<file path="src/rtl/ring_counter_ctrl_pkg.sv">
// Shared types and helpers for the ring counter run controller.
// Pure declarations: no latency and no flow control.
package ring_counter_ctrl_pkg;

    localparam int RING_WIDTH = 8;
    localparam logic [RING_WIDTH-1:0] RING_RESET_VALUE = 8'h01;

    typedef enum logic [3:0] {
        IDLE,
        RESET_CTR,
        START,
        WAIT_RUN,
        COUNT,
        STOP,
        WAIT_IDLE,
        ERR,
        DONE
    } ctrl_state_t;

    function automatic logic is_one_hot(input logic [RING_WIDTH-1:0] v);
        return (v != '0) && ((v & (v - 1'b1)) == '0);
    endfunction

    // Position the ring reaches after n rotations from its reset value.
    function automatic logic [RING_WIDTH-1:0] ring_rotl(input logic [7:0] n);
        logic [7:0]              w_idx;
        logic [2*RING_WIDTH-1:0] w_pair;
        w_idx  = n % 8'(RING_WIDTH);
        w_pair = {RING_RESET_VALUE, RING_RESET_VALUE} << w_idx;
        return w_pair[2*RING_WIDTH-1 -: RING_WIDTH];
    endfunction

endpackage

</file>
<file path="src/rtl/ring_step_detector.sv">
// Flags each change of the ring count as a valid rotation or a corrupt (non-one-hot) value.
// Outputs are combinational against a 1-cycle registered copy; no flow control.
module ring_step_detector
    import ring_counter_ctrl_pkg::*;
(
    input  logic                  i_clk,
    input  logic                  i_reset,
    input  logic [RING_WIDTH-1:0] i_count,
    output logic                  o_step_pulse,
    output logic                  o_not_one_hot
);

    logic [RING_WIDTH-1:0] r_prev_count;
    logic                  w_changed;

    always_ff @(posedge i_clk) begin
        if (i_reset) begin
            r_prev_count <= RING_RESET_VALUE;
        end else begin
            r_prev_count <= i_count;
        end
    end

    assign w_changed     = (i_count != r_prev_count);
    assign o_step_pulse  = w_changed && is_one_hot(i_count);
    assign o_not_one_hot = w_changed && !is_one_hot(i_count);

endmodule

</file>
<file path="src/rtl/ring_counter_run_controller.sv">
// Runs one ring counter for N rotations: reset, start, count, stop STOP_LATENCY early, then verify.
// Commands and status are registered (1 cycle); requests outside IDLE are dropped without Run_Ack_Out.
module ring_counter_run_controller
    import ring_counter_ctrl_pkg::*;
#(
    parameter int STOP_LATENCY   = 1,
    parameter int TIMEOUT_CYCLES = 16
) (
    input  logic                  Clk_In,
    input  logic                  Reset_In,
    input  logic                  Run_Request_In,
    input  logic [7:0]            Run_Length_In,
    input  logic                  Abort_In,
    output logic                  Run_Ack_Out,
    output logic                  Busy_Out,
    output logic                  Done_Out,
    output logic                  Match_Out,
    output logic                  Error_Out,
    output logic                  Aborted_Out,
    output logic [7:0]            Steps_Done_Out,
    output logic                  Counter_Reset_Out,
    output logic                  Counter_Enable_Out,
    output logic                  Start_Counter_Command_Out,
    output logic                  Stop_Counter_Command_Out,
    input  logic                  Counter_Running_Flag_In,
    input  logic [RING_WIDTH-1:0] Counter_Count_In
);

    localparam logic [7:0] TIMER_LAST = 8'(TIMEOUT_CYCLES - 1);

    ctrl_state_t r_state;
    logic [7:0]  r_n;
    logic [7:0]  r_steps;
    logic [7:0]  r_timer;
    logic        r_bad;
    logic        r_err;
    logic        r_abort;
    logic        r_run_ack;
    logic        r_busy;
    logic        r_done;
    logic        r_match;
    logic        r_error;
    logic        r_aborted;
    logic        r_ctr_reset;
    logic        r_ctr_enable;
    logic        r_start;
    logic        r_stop;

    logic        w_step;
    logic        w_not_one_hot;
    logic        w_counting;
    logic        w_timeout;
    logic        w_final_match;
    logic [7:0]  w_steps_nxt;

    ring_step_detector u_step_detector (
        .i_clk         (Clk_In),
        .i_reset       (Reset_In),
        .i_count       (Counter_Count_In),
        .o_step_pulse  (w_step),
        .o_not_one_hot (w_not_one_hot)
    );

    // Rotations landing in the Stop cycle or after it are still part of this run.
    assign w_counting    = (r_state == COUNT) || (r_state == STOP) || (r_state == WAIT_IDLE);
    assign w_steps_nxt   = (w_counting && w_step && (r_steps != 8'hFF)) ? r_steps + 8'd1 : r_steps;
    assign w_timeout     = (r_timer == TIMER_LAST);
    assign w_final_match = (r_n == 8'd0) ||
                           ((r_steps == r_n) && (Counter_Count_In == ring_rotl(r_n)) &&
                            !r_bad && !r_err && !r_abort);

    always_ff @(posedge Clk_In) begin
        if (Reset_In) begin
            r_state      <= IDLE;
            r_n          <= 8'd0;
            r_steps      <= 8'd0;
            r_timer      <= 8'd0;
            r_bad        <= 1'b0;
            r_err        <= 1'b0;
            r_abort      <= 1'b0;
            r_run_ack    <= 1'b0;
            r_busy       <= 1'b0;
            r_done       <= 1'b0;
            r_match      <= 1'b0;
            r_error      <= 1'b0;
            r_aborted    <= 1'b0;
            r_ctr_reset  <= 1'b1;
            r_ctr_enable <= 1'b0;
            r_start      <= 1'b0;
            r_stop       <= 1'b0;
        end else begin
            r_ctr_enable <= 1'b1;
            r_run_ack    <= 1'b0;
            r_done       <= 1'b0;
            r_match      <= 1'b0;
            r_error      <= 1'b0;
            r_aborted    <= 1'b0;
            r_ctr_reset  <= 1'b0;
            r_start      <= 1'b0;
            r_stop       <= 1'b0;
            r_steps      <= w_steps_nxt;
            if (w_counting && w_not_one_hot) begin
                r_bad <= 1'b1;
            end

            case (r_state)
                IDLE: begin
                    if (Run_Request_In) begin
                        r_run_ack <= 1'b1;
                        r_busy    <= 1'b1;
                        r_n       <= Run_Length_In;
                        r_steps   <= 8'd0;
                        r_bad     <= 1'b0;
                        r_err     <= 1'b0;
                        r_abort   <= 1'b0;
                        if (Run_Length_In == 8'd0) begin
                            r_state <= DONE;
                        end else begin
                            r_state     <= RESET_CTR;
                            r_ctr_reset <= 1'b1;
                        end
                    end
                end
                RESET_CTR, START: begin
                    if (Abort_In) begin
                        r_abort     <= 1'b1;
                        r_state     <= ERR;
                        r_ctr_reset <= 1'b1;
                    end else if (r_state == RESET_CTR) begin
                        r_state <= START;
                        r_start <= 1'b1;
                    end else begin
                        r_state <= WAIT_RUN;
                        r_timer <= 8'd0;
                    end
                end
                WAIT_RUN: begin
                    if (w_timeout) begin
                        r_err       <= 1'b1;
                        r_state     <= ERR;
                        r_ctr_reset <= 1'b1;
                    end else if (Abort_In) begin
                        r_abort     <= 1'b1;
                        r_state     <= ERR;
                        r_ctr_reset <= 1'b1;
                    end else if (Counter_Running_Flag_In) begin
                        r_state <= COUNT;
                    end else begin
                        r_timer <= r_timer + 8'd1;
                    end
                end
                COUNT: begin
                    if (Abort_In) begin
                        r_abort <= 1'b1;
                        r_state <= STOP;
                        r_stop  <= 1'b1;
                    end else if (int'(w_steps_nxt) >= int'(r_n) - STOP_LATENCY) begin
                        r_state <= STOP;
                        r_stop  <= 1'b1;
                    end
                end
                STOP: begin
                    r_state <= WAIT_IDLE;
                    r_timer <= 8'd0;
                    if (Abort_In) begin
                        r_abort <= 1'b1;
                    end
                end
                WAIT_IDLE: begin
                    if (w_timeout) begin
                        r_err       <= 1'b1;
                        r_state     <= ERR;
                        r_ctr_reset <= 1'b1;
                    end else begin
                        if (Abort_In) begin
                            r_abort <= 1'b1;
                        end
                        if (!Counter_Running_Flag_In) begin
                            r_state <= DONE;
                        end else begin
                            r_timer <= r_timer + 8'd1;
                        end
                    end
                end
                ERR: begin
                    r_state <= DONE;
                end
                DONE: begin
                    r_state   <= IDLE;
                    r_busy    <= 1'b0;
                    r_done    <= 1'b1;
                    r_match   <= w_final_match;
                    r_error   <= r_err;
                    r_aborted <= r_abort;
                end
                default: begin
                    r_state <= IDLE;
                    r_busy  <= 1'b0;
                end
            endcase
        end
    end

    assign Run_Ack_Out               = r_run_ack;
    assign Busy_Out                  = r_busy;
    assign Done_Out                  = r_done;
    assign Match_Out                 = r_match;
    assign Error_Out                 = r_error;
    assign Aborted_Out               = r_aborted;
    assign Steps_Done_Out            = r_steps;
    assign Counter_Reset_Out         = r_ctr_reset;
    assign Counter_Enable_Out        = r_ctr_enable;
    assign Start_Counter_Command_Out = r_start;
    assign Stop_Counter_Command_Out  = r_stop;

endmodule
</file>
<file path="config.mk">
export PLATFORM = asap7
export DESIGN_NAME = ring_counter_run_controller
export DESIGN_NICKNAME = d
export VERILOG_FILES = /design/src/rtl/ring_counter_ctrl_pkg.sv /design/src/rtl/ring_step_detector.sv /design/src/rtl/ring_counter_run_controller.sv
export SDC_FILE = /design/constraint.sdc
export NUM_CORES = 1
export LEC_CHECK = 0
export ABC_AREA = 1
export ABC_CLOCK_PERIOD_IN_PS = 590
export BUFFER_PORTS_ARGS = -buffer_cell BUFx2_ASAP7_75t_R
export CORE_MARGIN = 1
export CORE_UTILIZATION = 35
export CORNER = WC
export CTS_CLUSTER_SIZE = 28
export DETAILED_ROUTE_END_ITERATION = 10
export RECOVER_POWER = 100
export REMOVE_ABC_BUFFERS = 1
export SLEW_MARGIN = 25
export SYNTH_ARGS = -nofsm -noshare
export SYNTH_HDL_FRONTEND = slang
export SYNTH_SLANG_ARGS = --single-unit
</file>
<file path="constraint.sdc">
# times in ps, capacitances in fF
create_clock -name Clk_In -period 590 [get_ports Clk_In]
set_clock_uncertainty 15 [all_clocks]
set_input_delay 59 -clock Clk_In [delete_from_list [all_inputs] [get_ports Clk_In]]
set_output_delay 59 -clock Clk_In [all_outputs]
set_load 1 [all_outputs]
</file>
# Yosys cells after proc, flatten, opt, wreduce, memory -nomap -nowiden
# Cells that the tools add are included.
# totals
regBits,49
out_inout_bits,18
# classes
addsub,4
order_cmp,1
n_eq_ne,26
shift,1
mux,46
bitwise_logic,6
reduce_logical,39
# ops
op,count
$mux 8,10
$mux 4,9
$pmux 8 s4,1
$pmux 4 s7,1
$logic_not 8->1,3
$mux 1,20
$ne 2x2->1 const B,9
$add 8x1->8 const B,2
$eq 4x3->1 const B,4
$eq 8x8->1,2
$shl 9x3->16 const A,1
$logic_and 1x1->1,10
$reduce_or 2->1,5
$ge 9x9->1,1
$sub 8x1->9 const B,1
$and 8x8->8,1
$eq 4x2->1 const B,2
$eq 8x4->1 const B,1
$ne 8x8->1,1
$ne 8x8->1 const B,1
$reduce_and 8->1,1
$reduce_bool 8->1,1
$sub 8x1->8 const B,1
$reduce_or 7->1,1
22 further kinds,34

# Longest topological paths before layout
# depth
depth_word,12
mapped_depth,16
mapped_depth_nobuf,15

# Cells and area by module
# Synthesis repeated with hierarchy kept, for this count alone.
# hier_totals
hier_cells,422
hier_area_um2,51.526
# modules_own_cells
module,n_inst,cells_each,area_each_um2,seq_area_each_um2
ring_counter_run_controller,1,364,44.017,11.956
ring_step_detector,1,58,7.509,2.333

# Worst setup path after synthesis
# Ideal clock, no wire load.
# synth_path
kind,reg-to-reg
from,register r_n[0]
to,register r_state[2]
setup_ps,27.5
arrival_time_ps,543.7
t_required_ps,547.5
slack_ps,3.9
stages_incl_launch_ff,16
cell_sequence,DFFHQNx1 > NAND2x2 > NOR2x2 > NAND2x2 > NOR2x2 > AND2x4 > NAND2x2 > XOR2x1 > INVx1 > AND2x2 > OAI21x1 > NOR3x1 > AOI21x1 > AOI21x1 > NAND2x1 > AND2x4
# synth_between
elab_chain_len,4
# synth_lines
item,line_no,text
"start, declared",ring_counter_run_controller.sv:32,logic [7:0] r_n;
"start signal, assigned",ring_counter_run_controller.sv:111,r_n <= Run_Length_In;
$sub 8x1->9,ring_counter_run_controller.sv:157,end else if (int'(w_steps_nxt) >= int'(r_n) - STOP_LATENCY) begin
$ge 9x9->1,ring_counter_run_controller.sv:157,
$ne 3x2->1 (no line),-,
$reduce_and 4->1 (no line),-,
"end signal, assigned",ring_counter_run_controller.sv:155,r_state <= STOP;
"end signal, assigned",ring_counter_run_controller.sv:158,r_state <= STOP;
"end signal, assigned",ring_counter_run_controller.sv:163,r_state <= WAIT_IDLE;
"end, declared",ring_counter_run_controller.sv:31,ctrl_state_t r_state;
# No other way between the ends.
# A chain may end at the register's enable or synchronous reset.

# Final worst setup path
# layout_path
from,register u_step_detector.r_prev_count[4]
to,register r_state[2]
# layout_between
elab_chain_len,8
# layout_lines
item,line_no,text
"start, declared",ring_step_detector.sv:13,logic [RING_WIDTH-1:0] r_prev_count;
"start signal, assigned",ring_step_detector.sv:20,r_prev_count <= i_count;
$ne 8x8->1,ring_step_detector.sv:24,assign w_changed = (i_count != r_prev_count);
$logic_and 1x1->1,ring_step_detector.sv:25,assign o_step_pulse = w_changed && is_one_hot(i_count);
$logic_and 1x1->1 (2 in series),ring_counter_run_controller.sv:66,assign w_steps_nxt = (w_counting && w_step && (r_steps != 8'hFF)) ? r_steps + 8'd1 : r_steps;
$mux 8,ring_counter_run_controller.sv:66,
$ge 9x9->1,ring_counter_run_controller.sv:157,
$ne 3x2->1 (no line),-,
$reduce_and 4->1 (no line),-,
# No other way between the ends.

==> impl_metrics.yaml <==
route:
  routed_wl_um: 881
  drc: 0
  vias: 3274
  via_per_inst: 5.89
  m4_length_um: 51
  wl_per_cell_um: 1.58
  wl_m3_um: 447
  wl_m2_um: 354
  drt_iter0_drc: 48
  ant_nets: 0
  first_pass_iters: 4
placement:
  gp_congestion: 0.526
  dpl.hpwl_um: 739
  dp_cells: 538
  port_buffers: 38
  dpl-instance-area_um2: 54.7
global_route:
  grt_pass1_vias: 3258
  grt_usage_pct: 6.18
  overflow: 0
  grt_max_degree: 18
  grt_pass1_wl_um: 1480
floorplan:
  die_width_um: 13.7
  dieArea_um2: 187
  fp.coreArea_um2: 132
  boundaryPins: 39
  num_rows: 42
  die_height_um: 13.7
  start_util_pct: 36.2
layout:
  diodes: 0
  multi_input_area_um2: 29.1
  post-route-util_pct: 42.8
  layout_common_cells: "BUFx2 (86), INVx1 (65), DFFHQNx1 (49)"
  final_common_cell: "BUFx2"
  final_area_um2: 56.4
  drive_gt1_share_pct: 39.2
  layout.cells.non_filler: 556
  regArea_um2: 14.3
  fin_nets: 493
  fillers: 671
  area_growth_pct: 18.3
worst_setup_path:
  rr_startpoint: "u_step_detector.r_prev_count[4]$_SDFF_PP0_"
  ff2ff_setup_slack_ps: 5
  critPathKind: "reg2reg"
  rr_worst_depth: 13
  critPathLaunchType: "register"
  cp_data_arrival_time_ps: 635
  crit_path_end_kind: "register"
  reg2reg_to: "r_state[2]$_SDFFE_PP0P_"
  required_ps: 641
  path_max_fanout: 5
synth:
  syn_inst: 388
  ys.flop_type: "DFFHQNx1"
  yosysWarnings: 1
  syn_avg_cell_area_um2: 0.123
  synth-xor-area-share_pct: 11.2
  synth_comb_area_leader: "simple AND/OR/NAND/NOR gates"
  synth_cell_types: 38
  ys_seq_elements: 49
  yosys.area_share.simple_pct: 32.5
  ys_async_sr_fraction_pct: 0
  synth_compound_area_share_pct: 17.1
  yosys.area_share.adder_pct: 0
  syn-cell-area_um2: 47.7
  yosysSeqAreaShare_pct: 30.0
clocking:
  clock-sinks: 49
  cts_buffer_depth: 2
  path_clk_slew_ps: 40
  insertion_delay_ps: 83
  cts_tree: "built"
  htree_levels: 2
  cts_root_buf: "BUFx4"
  cts_buffers: 5
hold_path:
  hold_path_depth: 3
  worstHoldStart: "Counter_Running_Flag_In"
  min_to: "r_state[0]$_SDFFE_PP0P_"
  hp-class: "in2reg"
sta:
  fin_crit_ps: 585
  rsz0062_at_grt: "true"
  timing.final.crit_share_pct: 99.1
  report.final.hold_viol_count: 0
  setup_viol: 0
  tns_ps: 0
  fmax_ghz: 1.71
  relSlewSlack_pct: 62.3
  tightest_slew_ps: 121
  drv_slew: 0
pwr:
  p_int_mw: 0.192
  comb_power_share_pct: 56.5
  powerDensity_mw_per_mm2: 5670
  p_leak_nw: 668
  ir_drop_v: 0.00179
  pwr-share-seq_pct: 31.2
  clkPwrFrac_pct: 12.3
  switching_share_pct: 39.8
  switchingPower_mw: 0.127
run_status:
  outcome: "finished, final reports clean"
run:
  drv_cap: 0
==> worst max-delay path, cell delays in order, from the launching register on <==
cell      delay [ps]
DFFHQNx1          84
XNOR2x2           58
NOR2x1            22
NAND2x1           17
OAI21x1           61
NOR2x2            55
AO31x2            47
XOR2x1            47
AOI21x1           26
OAI21x1           22
AOI21x1           28
AOI21x1           28
NAND2x1           24
AND2x4            29
==> synth_stat cells, types with 2 or more instances <==
master	number	area, µm²
AND2x2	25	2.19
AND2x4	2	0.292
AND3x1	31	2.71
AND4x1	5	0.510
AO21x1	11	0.962
AO22x1	8	1.05
AOI21x1	15	1.75
AOI22x1	2	0.292
BUFx2	8	0.583
BUFx6f	3	0.437
DFFHQNx1	49	14.3
INVx1	64	2.80
INVx2	6	0.350
NAND2x1	23	2.01
NAND2x2	6	0.875
NAND3x1	3	0.481
NAND3x2	2	0.583
NOR2x1	32	2.80
NOR2x2	6	0.875
NOR3x1	6	0.962
OA211x2	3	0.350
OA21x2	6	0.612
OAI21x1	21	2.45
OR3x1	3	0.262
OR4x1	3	0.306
OR5x1	4	0.467
XNOR2x1	2	0.350
XNOR2x2	6	0.962
XOR2x1	2	0.350
XOR2x2	23	3.69
==> power by group through the flow <==
| stage | clock network, mW | registers, mW | logic (mW) |
|---|---|---|---|
| 2_1_floorplan | 0 | 0.104 | 0.146 |
| 3_3_place_gp | 0 | 0.103 | 0.177 |
| 3_5_place_dp | 0 | 0.103 | 0.178 |
| 4_1_cts | 0.0409 | 0.0997 | 0.179 |
| 5_1_grt | 0.0430 | 0.100 | 0.192 |
| 6_report | 0.0394 | 0.0997 | 0.181 |
==> flip-flops by register name (all words and copies together) (netlist names) <==
signal,cells
u_step_detector.r_prev_count,8
Run_Ack_Out,1
Error_Out,1
r_abort,1
r_err,1
Match_Out,1
r_state,4
Aborted_Out,1
Stop_Counter_Command_Out,1
Counter_Enable_Out,1
r_timer,8
Done_Out,1
Busy_Out,1
Steps_Done_Out,8
r_bad,1
Start_Counter_Command_Out,1
r_n,8
Counter_Reset_Out,1
==> worst max path at each step <==
stage / from / to / cells past startpoint
finish: u_step_detector.r_prev_count[4]$_SDFF_PP0_ / r_state[2]$_SDFFE_PP0P_ / 13
global route: r_n[0]$_SDFFE_PP0P_ / r_state[2]$_SDFFE_PP0P_ / 15
CTS: u_step_detector.r_prev_count[4]$_SDFF_PP0_ / r_state[2]$_SDFFE_PP0P_ / 13
detailed placement: Counter_Count_In[2] / r_state[2]$_SDFFE_PP0P_ / 14
global placement: Counter_Count_In[1] / r_state[2]$_SDFFE_PP0P_ / 14
floorplan: r_state[3]$_SDFFE_PP0P_ / r_state[2]$_SDFFE_PP0P_ / 13
==> metrics by stage <==
stage / worst slack [ps] / hold WS [ps] / power (mW)
finish: 5.21 / 7.75 / 0.320
global route: -19.4 / 4.15 / 0.335
CTS: 0.729 / 4.59 / 0.320
detailed placement: -10.9 / 68.4 / 0.281
global placement: -6.15 / 69.1 / 0.281
floorplan: -9.22 / 35.3 / 0.250
==> routing by layer <==
layer / global-route usage [%] / share of wire [%] / vias to the layer above
M1: - / - / 1399
M2: 13.7 / 40 / 1729
M3: 13.0 / 51 / 114
M4: 1.59 / 5.8 / 32
M5: 1.61 / 3.1 / 0
M6: 0 / 0 / 0
M7: 0 / 0 / -
==> cell families (layout without fill, tap and decap cells) <==
family	after synthesis	after routing
and+or+nand+nor	153	153
buffers and inverters	83	167
AOI/OAI and AO/OA	70	70
DFF	49	49
xor gates and xnor gates	33	33
==> area by class of cell <==
cell class	instances	share of cell area (%)
Clock buffer	7	1.24
Multi-Input combinational cell	256	51.7
Timing Repair Buffer	90	11.9
Sequential cell	49	25.3
Tap cell	84	4.34
Inverter	70	5.56
==> what timing repair did <==
item                                    4_1_cts  5_1_grt
gates resized for setup                       0        3
endpoints found under the setup margin        0        6
endpoints found under the hold margin        13        0
hold buffers                                 10        0
setup buffers                                 0        1
No activity file was read; power rests on OpenSTA's default activity.
